### src/rtl/io_wait_controller.sv
// I/O wait controller: stalls the PC on IN until the operator confirms, latches OUT values.
// Optional build macro IO_TIMEOUT_EN adds a wait limit and the TimedOut output.
module io_wait_controller #(
    parameter int unsigned DATA_WIDTH      = 32,
    parameter int unsigned SWITCH_WIDTH    = 16,
    parameter int unsigned DEBOUNCE_CYCLES = 50000,
    parameter int unsigned TIMEOUT_CYCLES  = 100000000
) (
    input  logic                    clock,
    input  logic                    reset,
    input  logic                    Halt,
    input  logic                    OpIO,
    input  logic                    RegWrite,
    input  logic [SWITCH_WIDTH-1:0] Switches,
    input  logic                    Confirm,
    input  logic [DATA_WIDTH-1:0]   OutValue,
    output logic                    PcEnable,
    output logic [DATA_WIDTH-1:0]   InData,
    output logic                    InValid,
    output logic [DATA_WIDTH-1:0]   Display,
    output logic                    OutStrobe,
    output logic                    Waiting
`ifdef IO_TIMEOUT_EN
    ,
    output logic                    TimedOut
`endif
);

    localparam int unsigned DbW = (DEBOUNCE_CYCLES > 1) ? $clog2(DEBOUNCE_CYCLES) : 1;
    localparam logic [DbW-1:0] DbMax = DbW'(DEBOUNCE_CYCLES - 1);

    typedef enum logic [1:0] {
        StRun         = 2'd0,
        StWaitPress   = 2'd1,
        StWaitRelease = 2'd2,
        StResume      = 2'd3
    } state_e;

    state_e                  r_state;
    logic                    r_sync1;
    logic                    r_conf_s;
    logic                    r_conf_d;
    logic                    r_conf_d_prev;
    logic [DbW-1:0]          r_db_cnt;
    logic [DATA_WIDTH-1:0]   r_in_data;
    logic [DATA_WIDTH-1:0]   r_display;
    logic                    r_in_valid;
    logic                    r_out_strobe;
    logic                    r_waiting;

    logic                    w_in_req;
    logic                    w_out_req;
    logic                    w_press;
    logic                    w_release;
    logic                    w_timeout;
    logic [DATA_WIDTH-1:0]   w_switch_ext;

    assign w_in_req     = Halt & OpIO & RegWrite;
    assign w_out_req    = OpIO & ~RegWrite & ~Halt;
    assign w_press      = r_conf_d & ~r_conf_d_prev;
    assign w_release    = ~r_conf_d & r_conf_d_prev;
    assign w_switch_ext = DATA_WIDTH'(Switches);

    // Two-flop synchroniser followed by a stable-level debouncer.
    always_ff @(posedge clock) begin
        if (!reset) begin
            r_sync1       <= 1'b0;
            r_conf_s      <= 1'b0;
            r_conf_d      <= 1'b0;
            r_conf_d_prev <= 1'b0;
            r_db_cnt      <= '0;
        end else begin
            r_sync1       <= Confirm;
            r_conf_s      <= r_sync1;
            r_conf_d_prev <= r_conf_d;
            if (r_conf_s != r_conf_d) begin
                if (r_db_cnt == DbMax) begin
                    r_conf_d <= r_conf_s;
                    r_db_cnt <= '0;
                end else begin
                    r_db_cnt <= r_db_cnt + 1'b1;
                end
            end else begin
                r_db_cnt <= '0;
            end
        end
    end

`ifdef IO_TIMEOUT_EN
    localparam int unsigned ToW = (TIMEOUT_CYCLES > 1) ? $clog2(TIMEOUT_CYCLES) : 1;
    localparam logic [ToW-1:0] ToMax = ToW'(TIMEOUT_CYCLES - 1);

    logic [ToW-1:0] r_wait_cnt;
    logic           r_timed_out;

    assign w_timeout = (r_wait_cnt == ToMax);

    // Counter is held at zero in RUN so every wait starts from a clean count.
    always_ff @(posedge clock) begin
        if (!reset) begin
            r_wait_cnt  <= '0;
            r_timed_out <= 1'b0;
        end else begin
            if ((r_state == StWaitPress) || (r_state == StWaitRelease)) begin
                r_wait_cnt <= r_wait_cnt + 1'b1;
            end else begin
                r_wait_cnt <= '0;
            end
            r_timed_out <= w_timeout &
                           (((r_state == StWaitPress) & ~w_press) |
                            ((r_state == StWaitRelease) & ~w_release));
        end
    end

    assign TimedOut = r_timed_out;
`else
    assign w_timeout = 1'b0;
`endif

    always_ff @(posedge clock) begin
        if (!reset) begin
            r_state      <= StRun;
            r_in_data    <= '0;
            r_display    <= '0;
            r_in_valid   <= 1'b0;
            r_out_strobe <= 1'b0;
            r_waiting    <= 1'b0;
        end else begin
            r_in_valid   <= 1'b0;
            r_out_strobe <= 1'b0;
            unique case (r_state)
                StRun: begin
                    if (w_in_req) begin
                        r_state   <= StWaitPress;
                        r_waiting <= 1'b1;
                    end else if (w_out_req) begin
                        r_display    <= OutValue;
                        r_out_strobe <= 1'b1;
                    end
                end
                StWaitPress: begin
                    // Only a fresh rising edge counts; a button held on entry is ignored.
                    if (w_press) begin
                        r_in_data <= w_switch_ext;
                        r_state   <= StWaitRelease;
                    end else if (w_timeout) begin
                        r_in_data  <= '0;
                        r_state    <= StResume;
                        r_in_valid <= 1'b1;
                        r_waiting  <= 1'b0;
                    end
                end
                StWaitRelease: begin
                    if (w_release || w_timeout) begin
                        r_state    <= StResume;
                        r_in_valid <= 1'b1;
                        r_waiting  <= 1'b0;
                    end
                end
                StResume: begin
                    r_state <= StRun;
                end
                default: begin
                    r_state <= StRun;
                end
            endcase
        end
    end

    // The IN stall must act in the decode cycle itself, hence combinational.
    assign PcEnable = ~(((r_state == StRun) & w_in_req) |
                        (r_state == StWaitPress) | (r_state == StWaitRelease));

    assign InData    = r_in_data;
    assign InValid   = r_in_valid;
    assign Display   = r_display;
    assign OutStrobe = r_out_strobe;
    assign Waiting   = r_waiting;

endmodule

### config.mk
export PLATFORM = asap7
export DESIGN_NAME = io_wait_controller
export DESIGN_NICKNAME = d
export VERILOG_FILES = /design/src/rtl/io_wait_controller.sv
export SDC_FILE = /design/constraint.sdc
export NUM_CORES = 1
export LEC_CHECK = 0
export ABC_AREA = 1
export BUFFER_PORTS_ARGS = -buffer_cell BUFx2_ASAP7_75t_R
export CORE_UTILIZATION = 48
export CORNER = WC
export CTS_CLUSTER_SIZE = 25
export DETAILED_ROUTE_END_ITERATION = 10
export PLACE_DENSITY = 0.88
export SLEW_MARGIN = 10
export SYNTH_ARGS = -nofsm -noshare
export SYNTH_HDL_FRONTEND = slang
export SYNTH_SLANG_ARGS = --single-unit
### constraint.sdc
# times in ps, capacitances in fF
create_clock -name clock -period 330 [get_ports clock]
set_input_delay 49.5 -clock clock [delete_from_list [all_inputs] [get_ports clock]]
set_output_delay 49.5 -clock clock [all_outputs]
set_load 2 [all_outputs]
==> flow_metrics.env, run 1 <==
export IMPL_grt_overflow=0
export IMPL_crit_type="reg2out"
export IMPL_syn_instance_count=412
export IMPL_drc_errors=0
export IMPL_ant_nets=0
export IMPL_port_buffer_count=105
export IMPL_first_global_vias=4118
export IMPL_cts_path_max_buffers=2
export IMPL_dr_pass1_iters=4
export IMPL_slew_viol_final=0
export IMPL_dieWidth_um=12.4
export IMPL_cts_made_buffers=9
export IMPL_areaGrowthSynthToFinish_pct=38.9
export IMPL_viasPerCell=5.82
export IMPL_relSlewSlack_pct=60.7
export IMPL_hold_viol=0
export IMPL_drive_gt1_share_pct=49.4
export IMPL_end_kind="output port"
export IMPL_m3_length_um=601
export IMPL_cp_start_kind="flop"
export IMPL_yosys_top_cells_count="INVx1 (96), DFFHQNx1 (73), AOI21x1 (59)"
export IMPL_period_minus_slack_ps=404
export IMPL_syn_area_um2=51.7
export IMPL_violations="negative setup slack"
export IMPL_worstPathArrival_ps=354
export IMPL_fin_ws_ps=-73.7
export IMPL_synth_area_per_cell_um2=0.125
export IMPL_place_congestion=0.529
export IMPL_synth_area_leader_cell="DFFHQNx1"
export IMPL_synth_top_area_share_pct=41.2
export IMPL_async_reset_ff_share_pct=0
export IMPL_max_freq_mhz=2480
export IMPL_clkSinkCount=73
export IMPL_grt_max_degree=38
export IMPL_power_leakage_nw=962
export IMPL_synth_warning_count=1
export IMPL_critPathMaxFanout=3
export IMPL_total_power_mw=0.489
export IMPL_layout_nets=680
export IMPL_required_ps=281
export IMPL_worst_pin_slew_ps=126
export IMPL_drt_m2_wl_um=359
export IMPL_root_buffer="BUFx2"
export IMPL_clk_pin_slew_ps=55
export IMPL_synth_seq_area_share_pct=41.2
export IMPL_first_iter_violations=42
export IMPL_row_count=38
export IMPL_cts_max_level=3
export IMPL_wirelength_um=1160
export IMPL_fill_cells=425
export IMPL_yosys_top_cells_area="DFFHQNx1 (41%), AOI21x1 (13%), INVx1 (8.1%)"
export IMPL_wl_per_cell_um=1.64
export IMPL_grt_pass1_wl_um=1710
export IMPL_ys_types=31
export IMPL_rsz0062_at_grt="yes"
export IMPL_grt_usage_pct=8.61
export IMPL_die_area_um2=153
export IMPL_io_pins=122
export IMPL_route_vias_total=4114
export IMPL_clock_latency_ps=98
export IMPL_start_util_pct=48.8
export IMPL_hold_class="in2reg"
export IMPL_coreArea_um2=106
export IMPL_antennaDiodeCount=0
export IMPL_drv_cap=0
export IMPL_die_height_um=12.4
export IMPL_wl_m4_um=115
export IMPL_dpl_cell_count=602
export IMPL_fin_cells=707
export IMPL_finalSetupViolations=64
export IMPL_dp_hpwl_um=721
export IMPL_cts_tree="built"
export IMPL_power_density_nw_per_um2=6820
export IMPL_fin_crit_sh_pct=122
export IMPL_ys_seq_elements=73
export IMPL_outcome="complete, but fails checks"
export IMPL_finalSetupTns_ps=-1984
export IMPL_synth_ff_type="DFFHQNx1"
export IMPL_finClkSkew_ps=8.70
export IMPL_synth_most_common_cell="INVx1"
export IMPL_vdd_drop_max_mv=3.28
==> where the power goes <==
part,total (mW),leakage (nW),internal (mW),switching (mW)
Clock,0.123,22.7,0.0533,0.0696
Sequential,0.233,188,0.228,0.00541
Combinational,0.133,752,0.0660,0.0661
==> cell usage in the layout (no fill, tap or decap), drive strengths merged <==
cell	netlist	routed
BUF	35	238
INV	101	102
DFFHQN	73	73
AOI21	59	59
OA21	38	38
NOR2	25	25
NAND2	21	21
OAI21	20	20
TIELO	1	16
NAND3	8	8
AND2	7	7
NOR3	7	7
AO21	5	5
XNOR2	2	2
AND3	2	2
OR3	2	2
OR2	2	2
XOR2	1	1
AND4	1	1
AO31	1	1
AND5	1	1
==> repair_timing <==
action,CTS,global route
gates cloned,1,8
setup buffers,8,7
hold endpoints to repair,52,14
hold buffers,51,14
pin swaps,2,9
setup endpoints to repair,25,66
gates resized for setup,10,30
==> per-stage QoR <==
stage	hold WS [ps]	worst slack (ps)	utilization, %	instance area, um^2
2_1_floorplan	59.1	-29.6	-	52.6
3_3_place_gp	72.3	-2.97	58.6	62.0
3_5_place_dp	74.5	-10.2	58.6	62.0
4_1_cts	0.688	-59.0	64.5	68.2
5_1_grt	-2.57	-94.8	67.8	71.8
6_report	7.24	-73.7	67.8	71.8
==> worst paths after layout <==
| check | cells after the start | from | slack, ps | end |
|---|---|---|---|---|
| hold / removal | 4 | Switches[2] | 7 | InData[2] |
| setup / recovery | 6 | r_state[0] | -74 | PcEnable |
| setup reg to reg | 6 | r_state[1] | -61 | OutStrobe |
| hold reg to reg | 1 | r_sync1 | 74 | r_conf_s |
==> final cells by class <==
class,count,area (um^2),share of cell area (%)
multi-input cells,202,23.3,32.4
well taps,76,2.22,3.09
clock inverters,1,0.0729,0.102
clock buffers,15,1.40,1.95
inverters,101,4.53,6.32
repair buffers,223,18.3,25.5
flip-flops and latches,73,21.3,29.7
tie cells,16,0.700,0.975
==> state kept, by name, indices dropped and copies added, names as in the netlist, 2 cells and up <==
signal / count
Display: 32
InData: 16
r_db_cnt: 16
r_state: 2
==> logic make-up (layout without fill, tap and decap cells) <==
logic type / Yosys count / count (layout) / synth area share (%)
other: 1 / 16 / 0.0847
flip-flops: 73 / 73 / 41.2
XOR/XNOR: 3 / 3 / 0.931
AO/OA/AOI/OAI: 123 / 123 / 26.6
buffers and inverters: 136 / 340 / 14.3
AND/OR/NAND/NOR: 76 / 76 / 16.8
==> per-layer routing <==
metal | track usage (%) | share of wire [%]
M7 | 0 | 0
M6 | 0 | 0
M5 | 3.97 | 7.2
M4 | 4.68 | 9.9
M3 | 18.1 | 52
M2 | 15.5 | 31
==> worst max-delay path: stages (launching register included) <==
cell	delay [ps]
DFFHQNx1	103
INVx2	23
NAND2x1	25
BUFx3	38
NAND2x2	16
AOI21x1	19
BUFx3	31
No activity file was read; power rests on OpenSTA's default activity.
==> inputs of run 2 (changes only) <==
- ABC_AREA: 1 -> not set
- CORE_UTILIZATION: 48 -> 47
- PLACE_DENSITY: 0.88 -> 0.86
==> flow_metrics.env, run 2 <==
export IMPL_route_vias_total=3546
export IMPL_areaGrowthSynthToFinish_pct=23.9
export IMPL_place_congestion=0.533
export IMPL_start_util_pct=47.8
export IMPL_rrSetupSlack_ps=-51
export IMPL_cts_made_buffers=9
export IMPL_required_ps=405
export IMPL_hold_class="in2reg"
export IMPL_wl_per_cell_um=1.56
export IMPL_synth_simple_area_share_pct=20.1
export IMPL_clock_latency_ps=98
export IMPL_hp_start="OpIO"
export IMPL_crit_type="reg2reg"
export IMPL_cts_path_max_buffers=2
export IMPL_grt_overflow=0
export IMPL_finalSetupTns_ps=-2380
export IMPL_rr_worst_depth=6
export IMPL_dp_hpwl_um=695
export IMPL_synth_xor_area_share_pct=1.30
export IMPL_fin_ws_ps=-50.8
export IMPL_vdd_drop_max_mv=3.09
export IMPL_synth_seq_area_share_pct=42.1
export IMPL_die_height_um=12.4
export IMPL_viasPerCell=5.83
export IMPL_fin_cells=608
export IMPL_power_leakage_nw=942
export IMPL_finClkSkew_ps=11.1
export IMPL_synth_area_per_cell_um2=0.128
export IMPL_end_kind="flop"
export IMPL_clk_pin_slew_ps=55
export IMPL_drive_gt1_share_pct=60.9
export IMPL_coreArea_um2=106
export IMPL_critPathLaunch="r_state[1]"
export IMPL_fin_crit_sh_pct=115
export IMPL_largest_register_ff_count=32
export IMPL_grt_pass1_wl_um=1550
export IMPL_syn_instance_count=395
export IMPL_synth_adder_area_share_pct=0
export IMPL_io_pins=122
export IMPL_antennaDiodeCount=0
export IMPL_synth_compound_area_share_pct=14.0
export IMPL_slowest_delay_ps=98
export IMPL_synth_warning_count=1
export IMPL_critPathMaxFanout=24
export IMPL_grt_usage_pct=7.73
export IMPL_port_buffer_count=105
export IMPL_yosys_top_cells_area="DFFHQNx1 (42%), OA211x2 (11%), BUFx6f (9.5%)"
export IMPL_hold_path_end="OutStrobe"
export IMPL_clkSinkCount=73
export IMPL_r2r_start="r_state[1]"
export IMPL_cp_cell_sequence="INVx2 -> BUFx3 -> OR5x2 -> INVx2 -> BUFx12f -> OA211x2"
export IMPL_fill_cells=503
export IMPL_rsz0062_at_grt="yes"
export IMPL_grt_max_degree=36
export IMPL_cts_max_level=3
export IMPL_layout_commonest_cell="BUFx2"
export IMPL_slew_viol_final=0
export IMPL_synth_area_leader_cell="DFFHQNx1"
export IMPL_cts_tree="built"
export IMPL_root_buffer="BUFx2"
export IMPL_dieWidth_um=12.4
export IMPL_dpl_cell_area_um2=56.8
export IMPL_first_global_vias=3688
export IMPL_drc_errors=0
export IMPL_dpl_worst_slack_ps=-33.2
export IMPL_hold_path_cell_count=4
export IMPL_relSlewSlack_pct=49.6
export IMPL_synth_ff_type="DFFHQNx1"
export IMPL_period_minus_slack_ps=381
export IMPL_drv_cap=0
export IMPL_max_freq_mhz=2630
export IMPL_final_cell_mix="BUFx2 (171), DFFHQNx1 (73), INVx1 (58)"
export IMPL_async_reset_ff_share_pct=0
export IMPL_wirelength_um=950
export IMPL_cp_common_cell="INVx2"
export IMPL_synth_most_common_cell="DFFHQNx1"
export IMPL_finalSetupViolations=65
export IMPL_layout_nets=581
export IMPL_outcome="complete, but fails checks"
export IMPL_ant_nets=0
export IMPL_die_area_um2=153
export IMPL_multiInputGateArea_um2=18.8
export IMPL_first_iter_violations=64
export IMPL_worst_pin_slew_ps=161
export IMPL_final_area_um2=62.7
export IMPL_synth_top_area_share_pct=42.1
export IMPL_cp_start_kind="flop"
export IMPL_ys_types=30
export IMPL_r2r_end="Display[13]"
export IMPL_dpl_cell_count=552
export IMPL_ys_seq_elements=73
export IMPL_row_count=38
export IMPL_worstPathArrival_ps=455
export IMPL_syn_area_um2=50.6
export IMPL_register_area_um2=21.3
export IMPL_dr_pass1_iters=3
export IMPL_slowest_stage="OR5x2"
export IMPL_synth_comb_area_leader="buffers and inverters"
export IMPL_power_density_nw_per_um2=6390
export IMPL_yosys_top_cells_count="DFFHQNx1 (73), INVx1 (59), OA211x2 (49)"
export IMPL_hold_viol=0
export IMPL_violations="negative setup slack"
run 2: cell families (layout without fill, tap and decap cells):
logic type | count (synthesis) | after routing
DFF | 73 | 73
buffers and inverters | 145 | 267
and+or+nand+nor | 110 | 110
AOI/OAI and AO/OA | 62 | 62
xor gates and xnor gates | 4 | 4
other | 1 | 16
run 2: worst max-delay path by stage:
stage | to | slack, ps | cells past startpoint
after floorplan | r_db_cnt[12] | -62 | 6
after global placement | r_db_cnt[11] | -28 | 4
after detailed placement | r_db_cnt[11] | -33 | 4
after CTS | PcEnable | -52 | 5
after global routing | PcEnable | -64 | 5
final | Display[13] | -51 | 6
run 2: critical path, delay by kind of cell, from the launching register on:
family                 cells  cell delay (ps)
and+or+nand+nor            1               98
buffers and inverters      4              115
DFF                        1               97
AOI/OAI and AO/OA          1               41
run 2: repair_timing:
item,4_1_cts,5_1_grt
hold buffers,18,0
gates cloned,3,1
setup buffers,17,1
gates resized for setup,24,9
hold endpoints to repair,17,0
setup endpoints to repair,65,65
pin swaps,12,5
run 2: metal layers:
layer	wire length, um	GRT usage, %
M2	333	14.8
M3	450	15.7
M6	0	0
M4	77	2.82
M7	0	0
M5	88	4.71
run 2: area by class of cell:
class	count	share of cell area [%]
multi-input cells	176	30.0
well taps	76	3.53
flip-flops and latches	73	33.9
repair buffers	190	24.2
clock buffers	14	2.56
inverters	61	4.32
clock inverters	2	0.279
tie cells	16	1.12
run 2: per-stage QoR:
stage	hold WS (ps)	util (%)	power [mW]
after floorplan	59.1	-	0.262
after global placement	86.4	53.7	0.264
after detailed placement	86.2	53.7	0.265
after CTS	5.91	58.7	0.403
after global routing	2.53	59.3	0.413
final	11.3	59.3	0.401
run 2: where the power goes:
group          internal (mW)  switching, mW  leakage (nW)
clock                 0.0685         0.0711          30.2
combinational         0.0259         0.0208           723
sequential             0.212        0.00176           189
total                  0.306         0.0937           942
==> inputs of run 3 (changes only) <==
- PLACE_DENSITY: 0.86 -> not set
- PLACE_DENSITY_LB_ADDON: not set -> 0.1
==> flow_metrics.env, run 3 (same netlist as run 2, synthesis figures left out) <==
export IMPL_outcome="complete, but fails checks"
export IMPL_violations="negative setup slack"
export IMPL_row_count=38
export IMPL_cts_made_buffers=9
export IMPL_relSlewSlack_pct=42.5
export IMPL_max_freq_mhz=2640
export IMPL_hold_class="in2reg"
export IMPL_root_buffer="BUFx2"
export IMPL_power_switching_mw=0.0991
export IMPL_fin_crit_sh_pct=115
export IMPL_antennaDiodeCount=0
export IMPL_dpl_cell_count=552
export IMPL_wirelength_um=946
export IMPL_rrSetupSlack_ps=-48
export IMPL_required_ps=281
export IMPL_cts_max_level=3
export IMPL_clkSinkCount=73
export IMPL_fill_cells=572
export IMPL_power_density_nw_per_um2=6110
export IMPL_grt_usage_pct=7.47
export IMPL_dieWidth_um=12.4
export IMPL_areaGrowthSynthToFinish_pct=25.7
export IMPL_port_buffer_count=105
export IMPL_drc_errors=0
export IMPL_end_kind="output port"
export IMPL_clock_latency_ps=99
export IMPL_die_area_um2=153
export IMPL_route_vias_total=3516
export IMPL_p_clk_share_pct=31.9
export IMPL_r2r_start="r_state[0]"
export IMPL_dp_hpwl_um=661
export IMPL_dr_pass1_iters=4
export IMPL_fin_cells=607
export IMPL_cts_tree="built"
export IMPL_hp_start="OpIO"
export IMPL_start_util_pct=47.8
export IMPL_power_frac_comb_pct=13.0
export IMPL_coreArea_um2=106
export IMPL_hold_viol=0
export IMPL_worst_pin_slew_ps=184
export IMPL_drive_gt1_share_pct=61.2
export IMPL_crit_type="reg2out"
export IMPL_first_iter_violations=98
export IMPL_final_cell_mix="BUFx2 (161), DFFHQNx1 (73), INVx1 (58)"
export IMPL_clk_pin_slew_ps=59
export IMPL_fin_ws_ps=-48.3
export IMPL_p_seq_share_pct=55.0
export IMPL_netSwitchingFraction_pct=25.5
export IMPL_slew_viol_final=0
export IMPL_finalSetupTns_ps=-2039
export IMPL_power_leakage_nw=970
export IMPL_finClkSkew_ps=9.22
export IMPL_worstPathArrival_ps=329
export IMPL_cp_start_kind="flop"
export IMPL_critPathLaunch="r_state[0]"
export IMPL_io_pins=122
export IMPL_finalSetupViolations=66
export IMPL_ant_nets=0
export IMPL_grt_pass1_wl_um=1500
export IMPL_viasPerCell=5.79
export IMPL_cts_path_max_buffers=2
export IMPL_period_minus_slack_ps=378
export IMPL_rsz0062_at_grt="yes"
export IMPL_first_global_vias=3418
export IMPL_wl_per_cell_um=1.56
export IMPL_place_congestion=0.540
export IMPL_die_height_um=12.4
export IMPL_drv_cap=0
export IMPL_p_int_mw=0.288
export IMPL_drt_m2_wl_um=389
export IMPL_m3_length_um=399
export IMPL_critPathMaxFanout=4
export IMPL_vdd_drop_max_mv=3.28
export IMPL_largest_register_ff_count=32
export IMPL_layout_commonest_cell="BUFx2"
export IMPL_grt_max_degree=61
export IMPL_layout_nets=580
export IMPL_grt_overflow=0
export IMPL_wl_m4_um=92
==> run 3: power groups by stage <==
stage                     Clock (mW)  Combinational (mW)  Sequential (mW)
final                          0.124              0.0506            0.214
after global routing           0.134              0.0534            0.214
after CTS                      0.126              0.0487            0.214
after detailed placement           0              0.0429            0.223
after global placement             0              0.0429            0.223
after floorplan                    0              0.0390            0.223
==> run 3: layer usage <==
layer | vias to the layer above | share of wire (%) | global-route usage, %
M1 | 1455 | - | -
M2 | 1775 | 41 | 17.1
M3 | 202 | 42 | 13.0
M4 | 84 | 9.7 | 3.71
M5 | 0 | 6.7 | 3.35
M6 | 0 | 0 | 0
M7 | - | 0 | 0
==> run 3: final timing paths <==
path                  to  depth (start not counted)
max reg2reg  Display[12]                          6
max             PcEnable                          4
min reg2reg     r_conf_s                          2
min            OutStrobe                          4
==> run 3: repair_timing <==
item	in CTS	in global routing
endpoints found under the setup margin	64	66
pin swaps	15	9
gates resized for setup	32	21
gates cloned	6	3
setup buffers	7	7
hold buffers	18	0
hold endpoints to repair	17	0
==> run 3: layout make-up <==
class                   instances  area (um^2)  area share (%)
flip-flops and latches         73         21.3            33.5
multi-input cells             176         19.2            30.1
repair buffers                189         15.9            25.0
inverters                      61         2.80            4.40
well taps                      76         2.22            3.48
clock buffers                  11         1.06            1.67
tie cells                      16        0.700            1.10
clock inverters                 5        0.437           0.688
==> run 3: worst max-delay path, cell delays in order, from the launching register on <==
cell	delay, ps
DFFHQNx1	98
BUFx3	41
AND3x1	24
AO21x1	35
BUFx3	32
==> run 3: stage by stage <==
| step | util [%] | hold slack (ps) | power [mW] | setup WS (ps) | area, um^2 |
|---|---|---|---|---|---|
| floorplan | - | 59.1 | 0.262 | -62.1 | 52.9 |
| global placement | 53.9 | 85.4 | 0.266 | -29.4 | 57.1 |
| detailed placement | 53.9 | 85.1 | 0.266 | -33.3 | 57.1 |
| CTS | 58.3 | 3.56 | 0.389 | -50.0 | 61.7 |
| global route | 60.1 | 0.0949 | 0.402 | -65.0 | 63.6 |
| finish | 60.1 | 6.17 | 0.389 | -48.3 | 63.6 |
